===== src/rtl/mem_wb_stage.sv =====
// Memory/writeback stage: executes ALU writebacks directly and word/byte loads and stores
// over a request/grant/rvalid data-memory port, producing one registered writeback strobe
// per instruction. Back-pressures execute while a memory access is in flight.
// Optional feature macro: MEM_WB_BYTE_OPS_EN enables LBU/SB byte lanes; when undefined,
// LBU executes as LW and SB as SW.
module mem_wb_stage #(
   parameter int unsigned REG_AW = 5,
   parameter int unsigned ADDR_W = 32
) (
   input  logic              clk,
   input  logic              n_reset_i,
   input  logic              valid_i,
   output logic              ready_o,
   input  logic [2:0]        op_i,
   input  logic [REG_AW-1:0] rd_addr_i,
   input  logic [31:0]       result_i,
   input  logic [31:0]       store_data_i,
   output logic              dmem_req_o,
   output logic              dmem_we_o,
   output logic [ADDR_W-1:0] dmem_addr_o,
   output logic [3:0]        dmem_be_o,
   output logic [31:0]       dmem_wdata_o,
   input  logic              dmem_gnt_i,
   input  logic              dmem_rvalid_i,
   input  logic [31:0]       dmem_rdata_i,
   output logic              wb_we_o,
   output logic [REG_AW-1:0] wb_addr_o,
   output logic [31:0]       wb_data_o,
   output logic              misalign_o
);

   localparam logic [2:0] OpAlu = 3'd1;
   localparam logic [2:0] OpLw  = 3'd2;
   localparam logic [2:0] OpLbu = 3'd3;
   localparam logic [2:0] OpSw  = 3'd4;
   localparam logic [2:0] OpSb  = 3'd5;

   typedef enum logic [1:0] {StIdle, StReq, StWait} state_t;

   state_t            state;
   logic              pend_load;
   logic [REG_AW-1:0] pend_rd;

   logic              is_alu;
   logic              is_mem;
   logic              is_load;
   logic [3:0]        req_be;
   logic [31:0]       req_wdata;
   logic              misalign_next;
   logic [31:0]       load_data;

`ifdef MEM_WB_BYTE_OPS_EN
   logic              is_byte;
   logic              pend_byte;
   logic [1:0]        pend_lane;
`endif

   // Decode the incoming op class; codes 6-7 fall through as NONE.
   always_comb begin
      is_alu  = 1'b0;
      is_mem  = 1'b0;
      is_load = 1'b0;
`ifdef MEM_WB_BYTE_OPS_EN
      is_byte = 1'b0;
`endif
      case (op_i)
         OpAlu: is_alu = 1'b1;
         OpLw: begin
            is_mem  = 1'b1;
            is_load = 1'b1;
         end
         OpLbu: begin
            is_mem  = 1'b1;
            is_load = 1'b1;
`ifdef MEM_WB_BYTE_OPS_EN
            is_byte = 1'b1;
`endif
         end
         OpSw: is_mem = 1'b1;
         OpSb: begin
            is_mem = 1'b1;
`ifdef MEM_WB_BYTE_OPS_EN
            is_byte = 1'b1;
`endif
         end
         default: ;
      endcase
   end

   // Byte enables, write data and misalignment flag for the request being accepted.
   always_comb begin
      req_be        = 4'hF;
      req_wdata     = store_data_i;
      misalign_next = is_mem & (result_i[1:0] != 2'b00);
`ifdef MEM_WB_BYTE_OPS_EN
      if (is_byte) begin
         req_be        = 4'b0001 << result_i[1:0];
         req_wdata     = {4{store_data_i[7:0]}};
         misalign_next = 1'b0;
      end
`endif
   end

   // Load return data, zero-extended from the addressed lane for LBU.
   always_comb begin
      load_data = dmem_rdata_i;
`ifdef MEM_WB_BYTE_OPS_EN
      if (pend_byte) begin
         load_data = {24'b0, dmem_rdata_i[{pend_lane, 3'b000} +: 8]};
      end
`endif
   end

   // Stage FSM with all outputs registered; gnt/rvalid outside their state are ignored.
   always_ff @(posedge clk or negedge n_reset_i) begin
      if (!n_reset_i) begin
         state        <= StIdle;
         ready_o      <= 1'b1;
         dmem_req_o   <= 1'b0;
         dmem_we_o    <= 1'b0;
         dmem_addr_o  <= '0;
         dmem_be_o    <= 4'h0;
         dmem_wdata_o <= 32'h0;
         wb_we_o      <= 1'b0;
         wb_addr_o    <= '0;
         wb_data_o    <= 32'h0;
         misalign_o   <= 1'b0;
         pend_load    <= 1'b0;
         pend_rd      <= '0;
`ifdef MEM_WB_BYTE_OPS_EN
         pend_byte    <= 1'b0;
         pend_lane    <= 2'b00;
`endif
      end else begin
         wb_we_o    <= 1'b0;
         misalign_o <= 1'b0;
         case (state)
            StIdle: begin
               if (valid_i) begin
                  misalign_o <= misalign_next;
                  if (is_alu) begin
                     wb_we_o   <= 1'b1;
                     wb_addr_o <= rd_addr_i;
                     wb_data_o <= result_i;
                  end else if (is_mem) begin
                     state        <= StReq;
                     ready_o      <= 1'b0;
                     dmem_req_o   <= 1'b1;
                     dmem_we_o    <= ~is_load;
                     dmem_addr_o  <= {result_i[ADDR_W-1:2], 2'b00};
                     dmem_be_o    <= req_be;
                     dmem_wdata_o <= req_wdata;
                     pend_load    <= is_load;
                     pend_rd      <= rd_addr_i;
`ifdef MEM_WB_BYTE_OPS_EN
                     pend_byte    <= is_byte;
                     pend_lane    <= result_i[1:0];
`endif
                  end
               end
            end
            StReq: begin
               if (dmem_gnt_i) begin
                  dmem_req_o <= 1'b0;
                  if (pend_load) begin
                     state <= StWait;
                  end else begin
                     state   <= StIdle;
                     ready_o <= 1'b1;
                  end
               end
            end
            StWait: begin
               if (dmem_rvalid_i) begin
                  state     <= StIdle;
                  ready_o   <= 1'b1;
                  wb_we_o   <= 1'b1;
                  wb_addr_o <= pend_rd;
                  wb_data_o <= load_data;
               end
            end
            default: begin
               state      <= StIdle;
               ready_o    <= 1'b1;
               dmem_req_o <= 1'b0;
            end
         endcase
      end
   end

endmodule


===== config.mk =====
export PLATFORM = asap7
export DESIGN_NAME = mem_wb_stage
export DESIGN_NICKNAME = d
export VERILOG_FILES = /design/src/rtl/mem_wb_stage.sv
export SDC_FILE = /design/constraint.sdc
export NUM_CORES = 1
export LEC_CHECK = 0
export BUFFER_PORTS_ARGS = -buffer_cell BUFx2_ASAP7_75t_R
export CAP_MARGIN = 20
export CORE_MARGIN = 2.5
export CORE_UTILIZATION = 25
export CORNER = BC
export DETAILED_ROUTE_END_ITERATION = 6
export PLACE_DENSITY_LB_ADDON = 0.3
export SLEW_MARGIN = 20
export SYNTH_ARGS = -nofsm -noshare
export SYNTH_HDL_FRONTEND = slang
export SYNTH_SLANG_ARGS = --single-unit

===== constraint.sdc =====
# times in ps, capacitances in fF
create_clock -name clk -period 320 [get_ports clk]
set_clock_uncertainty 15 [all_clocks]
set_input_delay 64 -clock clk [delete_from_list [all_inputs] [get_ports clk]]
set_output_delay 64 -clock clk [all_outputs]
set_load 1 [all_outputs]

==> flow_metrics.env, run 1 <==
export IMPL_cp_end_kind="flip-flop"
export IMPL_ios=219
export IMPL_cts_root_buffer="BUFx4"
export IMPL_cts_sinks=113
export IMPL_fin_util=0.3505
export IMPL_dp_hpwl_mm=1.858
export IMPL_rows=64
export IMPL_wl_per_cell_um=2.338
export IMPL_routed_wl_mm=2.429
export IMPL_synth_area_um2=77.54
export IMPL_critPathRequiredTime_ps=352
export IMPL_layout_common_cells="BUFx2, INVx1, DFFASRHQNx1, TIEHIx1, AO21x1"
export IMPL_cts_buffers=17
export IMPL_worstMarginPinSlew_ps=119.2
export IMPL_post_route_period_util=0.7159
export IMPL_setup_viol=0
export IMPL_io_buffer_count=216
export IMPL_finalPower_mw=2.598
export IMPL_grt_pass1_wl_mm=3.565
export IMPL_htree_levels=4
export IMPL_avgSynthCellArea_um2=0.1365
export IMPL_n_fill_cell=1591
export IMPL_synth_ff_latch_count=113
export IMPL_gp_congestion=0.5241
export IMPL_finalSetupTns_ps=0
export IMPL_vias=6078
export IMPL_arrival_ps=261
export IMPL_grt_pass1_vias=5708
export IMPL_path_class="flip-flop to flip-flop"
export IMPL_rsz0062_at_grt="no"
export IMPL_yosysSeqAreaShare=0.5525
export IMPL_grt_max_degree=71
export IMPL_antennaDiodeCount=0
export IMPL_drc=0
export IMPL_viasPerCell=5.850
export IMPL_path_clk_slew_ps=12
export IMPL_yosysTopAreaCellShare=0.5525
export IMPL_core_area_um2=303.3
export IMPL_clockBufferDepth=2
export IMPL_leakage_nw=48.26
export IMPL_hold_viol=0
export IMPL_clk_latency_ps=62
export IMPL_synth_cell_type_count=22
export IMPL_initial_core_util=0.2557
export IMPL_min_period_ps=229.1
export IMPL_yosysTopAreaCell="DFFASRHQNx1"
export IMPL_power_density_nw_per_um2=24450
export IMPL_detail_route_antenna_nets=0
export IMPL_drv_cap=0
export IMPL_fin_nets=1007
export IMPL_fp_dieArea_um2=511.2
export IMPL_drt_initial_drc_count=113
export IMPL_slew_viol_final=0
export IMPL_crit_fanout=70
export IMPL_track_usage=0.05781
export IMPL_hold_class="input pin to flip-flop"
export IMPL_syn2layout_area_growth_pct=37.08
export IMPL_grt_overflow=0
export IMPL_syn_inst=568
export IMPL_worst_setup_path_start_kind="flip-flop"
export IMPL_firstDrtPassIters=3
export IMPL_max_clock_freq_mhz=4365
export IMPL_die_w_um=22.61
export IMPL_cts_resized=0
export IMPL_irDropWorstVdd_uv=4546
export IMPL_slew_limit_headroom=0.6275
export IMPL_cts_tree="built"
export IMPL_synth_area_leaders="DFFASRHQNx1, INVx1, AO21x1"
export IMPL_drive_gt1_frac=0.3041
export IMPL_outcome="finished, final reports clean"
export IMPL_yosysWarnings=1
export IMPL_mostFrequentLayoutCell="BUFx2"
export IMPL_die_h_um=22.61
==> cells by family (layout without fill, tap and decap cells) <==
logic type	Yosys count	count (layout)	synth area share
buf+inv	219	449	0.1440
compound gates	153	153	0.2085
other cells	2	115	0.001128
simple gates	80	80	0.09176
flops	113	113	0.5525
xor+xnor	1	1	0.002068
==> power by group <==
group          leakage, nW  total [mW]  internal, mW  switching [mW]
Sequential            13.3        1.01         0.884           0.127
Combinational         29.7       0.886         0.446           0.440
Clock                 5.26       0.701         0.465           0.237
==> worst max-delay path: stages (launching register included) <==
cell and delay (ps):
DFFASRHQNx1 53, AND3x2 20, BUFx6f 27, NAND2x2 20, BUFx3 34, AO21x1 23
==> final cells by class <==
type / instances / area [um^2] / area share
Inverter: 181 / 7.917 / 0.07449
Multi-Input combinational cell: 234 / 23.52 / 0.2213
Clock inverter: 5 / 0.4082 / 0.003841
Timing Repair Buffer: 236 / 17.58 / 0.1654
Tap cell: 128 / 3.732 / 0.03512
Sequential cell: 113 / 42.84 / 0.4030
Clock buffer: 27 / 5.263 / 0.04952
Tie cell: 115 / 5.030 / 0.04733
==> final timing paths <==
path	start	to	slack, ps	depth (start not counted)
min	result_i[0]	misalign_o	6	2
max in group asynchronous	n_reset_i	state[0]	197	3
min in group asynchronous	n_reset_i	wb_data_o[5]	7	2
max	state[1]	dmem_addr_o[5]	91	5
max reg2reg	state[1]	dmem_addr_o[5]	91	5
min reg2reg	wb_data_o[12]	wb_data_o[12]	24	1
==> registers in the layout, indices dropped and copies added (netlist names) <==
name	cells
misalign_o	1
dmem_we_o	1
dmem_req_o	1
state	2
wb_data_o	32
pend_rd	5
wb_we_o	1
pend_load	1
wb_addr_o	5
dmem_be_o	1
ready_o	1
dmem_addr_o	30
dmem_wdata_o	32
==> stage by stage <==
step | hold slack (ps) | instance area [um^2] | worst slack, ps | std cells
floorplan | 23.02 | 82.48 | 97.92 | 681
global placement | 24.05 | 100.1 | 80.56 | 1000
detailed placement | 24.29 | 100.1 | 75.34 | 1000
CTS | 0.9312 | 106.3 | 90.63 | 1039
global route | 1.207 | 106.3 | 82.74 | 1039
finish | 6.118 | 106.3 | 90.91 | 1039
==> per-layer routing <==
| metal | routed length (um) | part of all wire | up-vias | track usage |
|---|---|---|---|---|
| M6 | 0 | 0 | 0 | 0 |
| M3 | 997 | 0.41 | 383 | 0.1009 |
| M2 | 897 | 0.37 | 3253 | 0.1152 |
| M7 | 0 | 0 | - | 0 |
| M4 | 325 | 0.13 | 139 | 0.04159 |
| M1 | - | - | 2303 | - |
| M5 | 209 | 0.086 | 0 | 0.02950 |
==> cell usage after synthesis (all sizes together) <==
cell type,count
INV,181
DFFASRHQN,113
AO21,75
AND3,64
BUF,38
AO22,37
AOI21,37
NOR2,7
NAND2,4
AND2,2
AO32,2
OA21,2
AND4,1
AND5,1
OR3,1
TIEHI,1
TIELO,1
XOR2,1
==> what timing repair did <==
item | in CTS | in global routing
hold buffers | 7 | 0
hold endpoints to repair | 15 | 0
setup buffers | 0 | 0
Note: power is estimated with default switching activity, not from simulation.
==> run 2: changes to the inputs <==
ABC_AREA = 1   (was unset)
clock period = 240 ps   (was 320 ps; I/O delays follow)
==> run 2 against run 1 <==
  * Count of clock-buffer cells in the layout shrank 2
  * Die area grew 5.8%
  * Total power grew 34%
  * Combinational power grew 52%
  * Register-to-register slack lost 66 ps
  * Worst hold slack lost 3.9 ps
  * Via count grew 12%
==> flow_metrics.env, run 2 <==
export IMPL_hold_class="input pin to async pin"
export IMPL_cts_sinks=113
export IMPL_drive_gt1_frac=0.4613
export IMPL_min_period_ps=215.3
export IMPL_detail_route_antenna_nets=0
export IMPL_largestRegisters="dmem_wdata_o (32), wb_data_o (32), dmem_addr_o (30)"
export IMPL_vias=6809
export IMPL_crit_fanout=18
export IMPL_slew_limit_headroom=0.6170
export IMPL_grt_pass1_vias=6588
export IMPL_yosys_top_cells_count="INVx1, DFFASRHQNx1, NOR2x1"
export IMPL_cts_tree="built"
export IMPL_r2r_end="dmem_addr_o[9]"
export IMPL_fp_dieArea_um2=540.7
export IMPL_yosysWarnings=1
export IMPL_max_clock_freq_mhz=4644
export IMPL_use_m4=0.03900
export IMPL_initial_core_util=0.2569
export IMPL_worstMarginPinSlew_ps=122.6
export IMPL_cts_root_buffer="BUFx4"
export IMPL_hold_viol=0
export IMPL_rows=66
export IMPL_mostFrequentLayoutCell="BUFx2"
export IMPL_worst_setup_path_start_kind="flip-flop"
export IMPL_ios=219
export IMPL_wl_m3_mm=1.004
export IMPL_fin_nets=1232
export IMPL_cts_buffers=17
export IMPL_path_class="flip-flop to flip-flop"
export IMPL_reg2reg_depth=8
export IMPL_die_w_um=23.25
export IMPL_gp_congestion=0.5457
export IMPL_htree_levels=4
export IMPL_antennaDiodeCount=0
export IMPL_setup_ws_ps=24.68
export IMPL_synthArstFlopShare=1.000
export IMPL_wirelength_m2_um=889
export IMPL_m2_usage=0.1099
export IMPL_synth_ff_latch_count=113
export IMPL_avgSynthCellArea_um2=0.1377
export IMPL_yosysTopAreaCell="DFFASRHQNx1"
export IMPL_core_area_um2=324.3
export IMPL_clk_latency_ps=62
export IMPL_synth_cell_type_count=24
export IMPL_io_buffer_count=216
export IMPL_grt_most_used_layer="M2"
export IMPL_track_usage=0.05416
export IMPL_dp_hpwl_mm=1.831
export IMPL_routed_wl_mm=2.378
export IMPL_grt_overflow=0
export IMPL_die_h_um=23.25
export IMPL_arrival_ps=247
export IMPL_hold_slack_ps=2.196
export IMPL_synthFlopType="DFFASRHQNx1"
export IMPL_rrSetupSlack_ps=25
export IMPL_r2r_start="state[1]"
export IMPL_synth_most_common_cell="INVx1"
export IMPL_clockBufferDepth=2
export IMPL_layout_common_cells="BUFx2, INVx1, DFFASRHQNx1, TIEHIx1, NOR2x1"
export IMPL_yosysSeqAreaShare=0.5142
export IMPL_grt_pass1_wl_mm=3.636
export IMPL_syn_inst=605
export IMPL_yosysTopAreaCellShare=0.5142
export IMPL_drv_cap=0
export IMPL_outcome="finished, final reports clean"
export IMPL_drc=0
export IMPL_synth_area_leaders="DFFASRHQNx1, NOR2x1, INVx1"
export IMPL_synth_area_um2=83.31
export IMPL_rsz0062_at_grt="no"
export IMPL_finalSetupTns_ps=0
export IMPL_critPathRequiredTime_ps=272
export IMPL_n_fill_cell=1681
export IMPL_firstDrtPassIters=4
export IMPL_finalPower_mw=3.469
export IMPL_m3_usage=0.09674
export IMPL_viasPerCell=5.370
export IMPL_cp_end_kind="flip-flop"
export IMPL_post_route_period_util=0.8972
export IMPL_cts_resized=0
export IMPL_drt_initial_drc_count=153
export IMPL_irDropWorstVdd_uv=5890
export IMPL_wl_m4_um=329
export IMPL_preCtsSetupSlack_ps=30.24
export IMPL_syn2layout_area_growth_pct=50.84
export IMPL_cts_setup_buffers=0
export IMPL_leakage_nw=60.74
export IMPL_slew_viol_final=0
export IMPL_path_clk_slew_ps=13
export IMPL_power_density_nw_per_um2=27600
export IMPL_setup_viol=0
export IMPL_grt_max_degree=34
export IMPL_wl_per_cell_um=1.875
export IMPL_hold_buffers=173
## run 2: cell count changes after synthesis, moves of 7 or more
cell	before	now
AO21x1	75	58
NOR2x1	6	97
NAND2x1	4	43
BUFx6f	1	8
AO22x1	37	0
NOR2x2	1	13
OA21x2	2	38
BUFx3	2	10
BUFx2	33	15
INVx1	181	140
AND3x1	64	0
AO21x2	0	10
## run 2: area by class of cell
class	instances	area [um^2]	share of cell area
tie cells	115	5.030	0.04003
clock inverters	7	0.5540	0.004409
flip-flops and latches	113	42.84	0.3409
multi-input cells	310	30.40	0.2419
clock buffers	25	4.680	0.03724
repair buffers	423	32.02	0.2548
inverters	143	6.299	0.05012
well taps	132	3.849	0.03063
## run 2: stage by stage
step                utilization  area, um^2  instances
detailed placement       0.3323       107.7       1062
global placement         0.3323       107.7       1062
floorplan                     -       88.25        718
CTS                      0.3873       125.6       1267
global route             0.3875       125.7       1268
finish                   0.3875       125.7       1268
## run 2: how the worst max path moves through the flow
stage	endpoint	cells past startpoint	start	slack (ps)
after CTS	dmem_addr_o[2]	8	state[1]	26
after global placement	wb_data_o[25]	8	state[1]	31
after detailed placement	wb_data_o[25]	8	state[1]	30
after floorplan	dmem_addr_o[22]	8	state[1]	49
after global routing	wb_data_o[24]	8	state[1]	14
final	dmem_addr_o[9]	8	state[1]	25
## run 2: routing by layer
metal,vias to the layer above,part of all wire
M7,-,0
M6,0,0
M5,0,0.065
M4,136,0.14
M3,374,0.42
M2,3580,0.37
M1,2719,-
## run 2: worst max-delay path: stages, from the launching register on
cell,delay [ps]
DFFASRHQNx1,55
NAND2x2,18
INVx2,12
NAND2x2,12
NOR2x2,10
BUFx6f,17
BUFx3,27
NOR2x1,12
AO21x1,13
## run 2: logic make-up (layout without fill, tap and decap cells)
kind of cell           Yosys count  in the layout  synth area share
AO/OA/AOI/OAI                  147            147            0.1771
XOR/XNOR                         1              1          0.001925
buffers and inverters          180            598            0.1206
flip-flops                     113            113            0.5142
other                            2            115          0.001050
AND/OR/NAND/NOR                162            162            0.1852
## run 2: power breakdown
group,leakage (nW),switching [mW],internal (mW)
Clock,4.75,0.324,0.549
Combinational,42.8,0.658,0.694
Sequential,13.2,0.161,1.08
Total,60.7,1.14,2.33
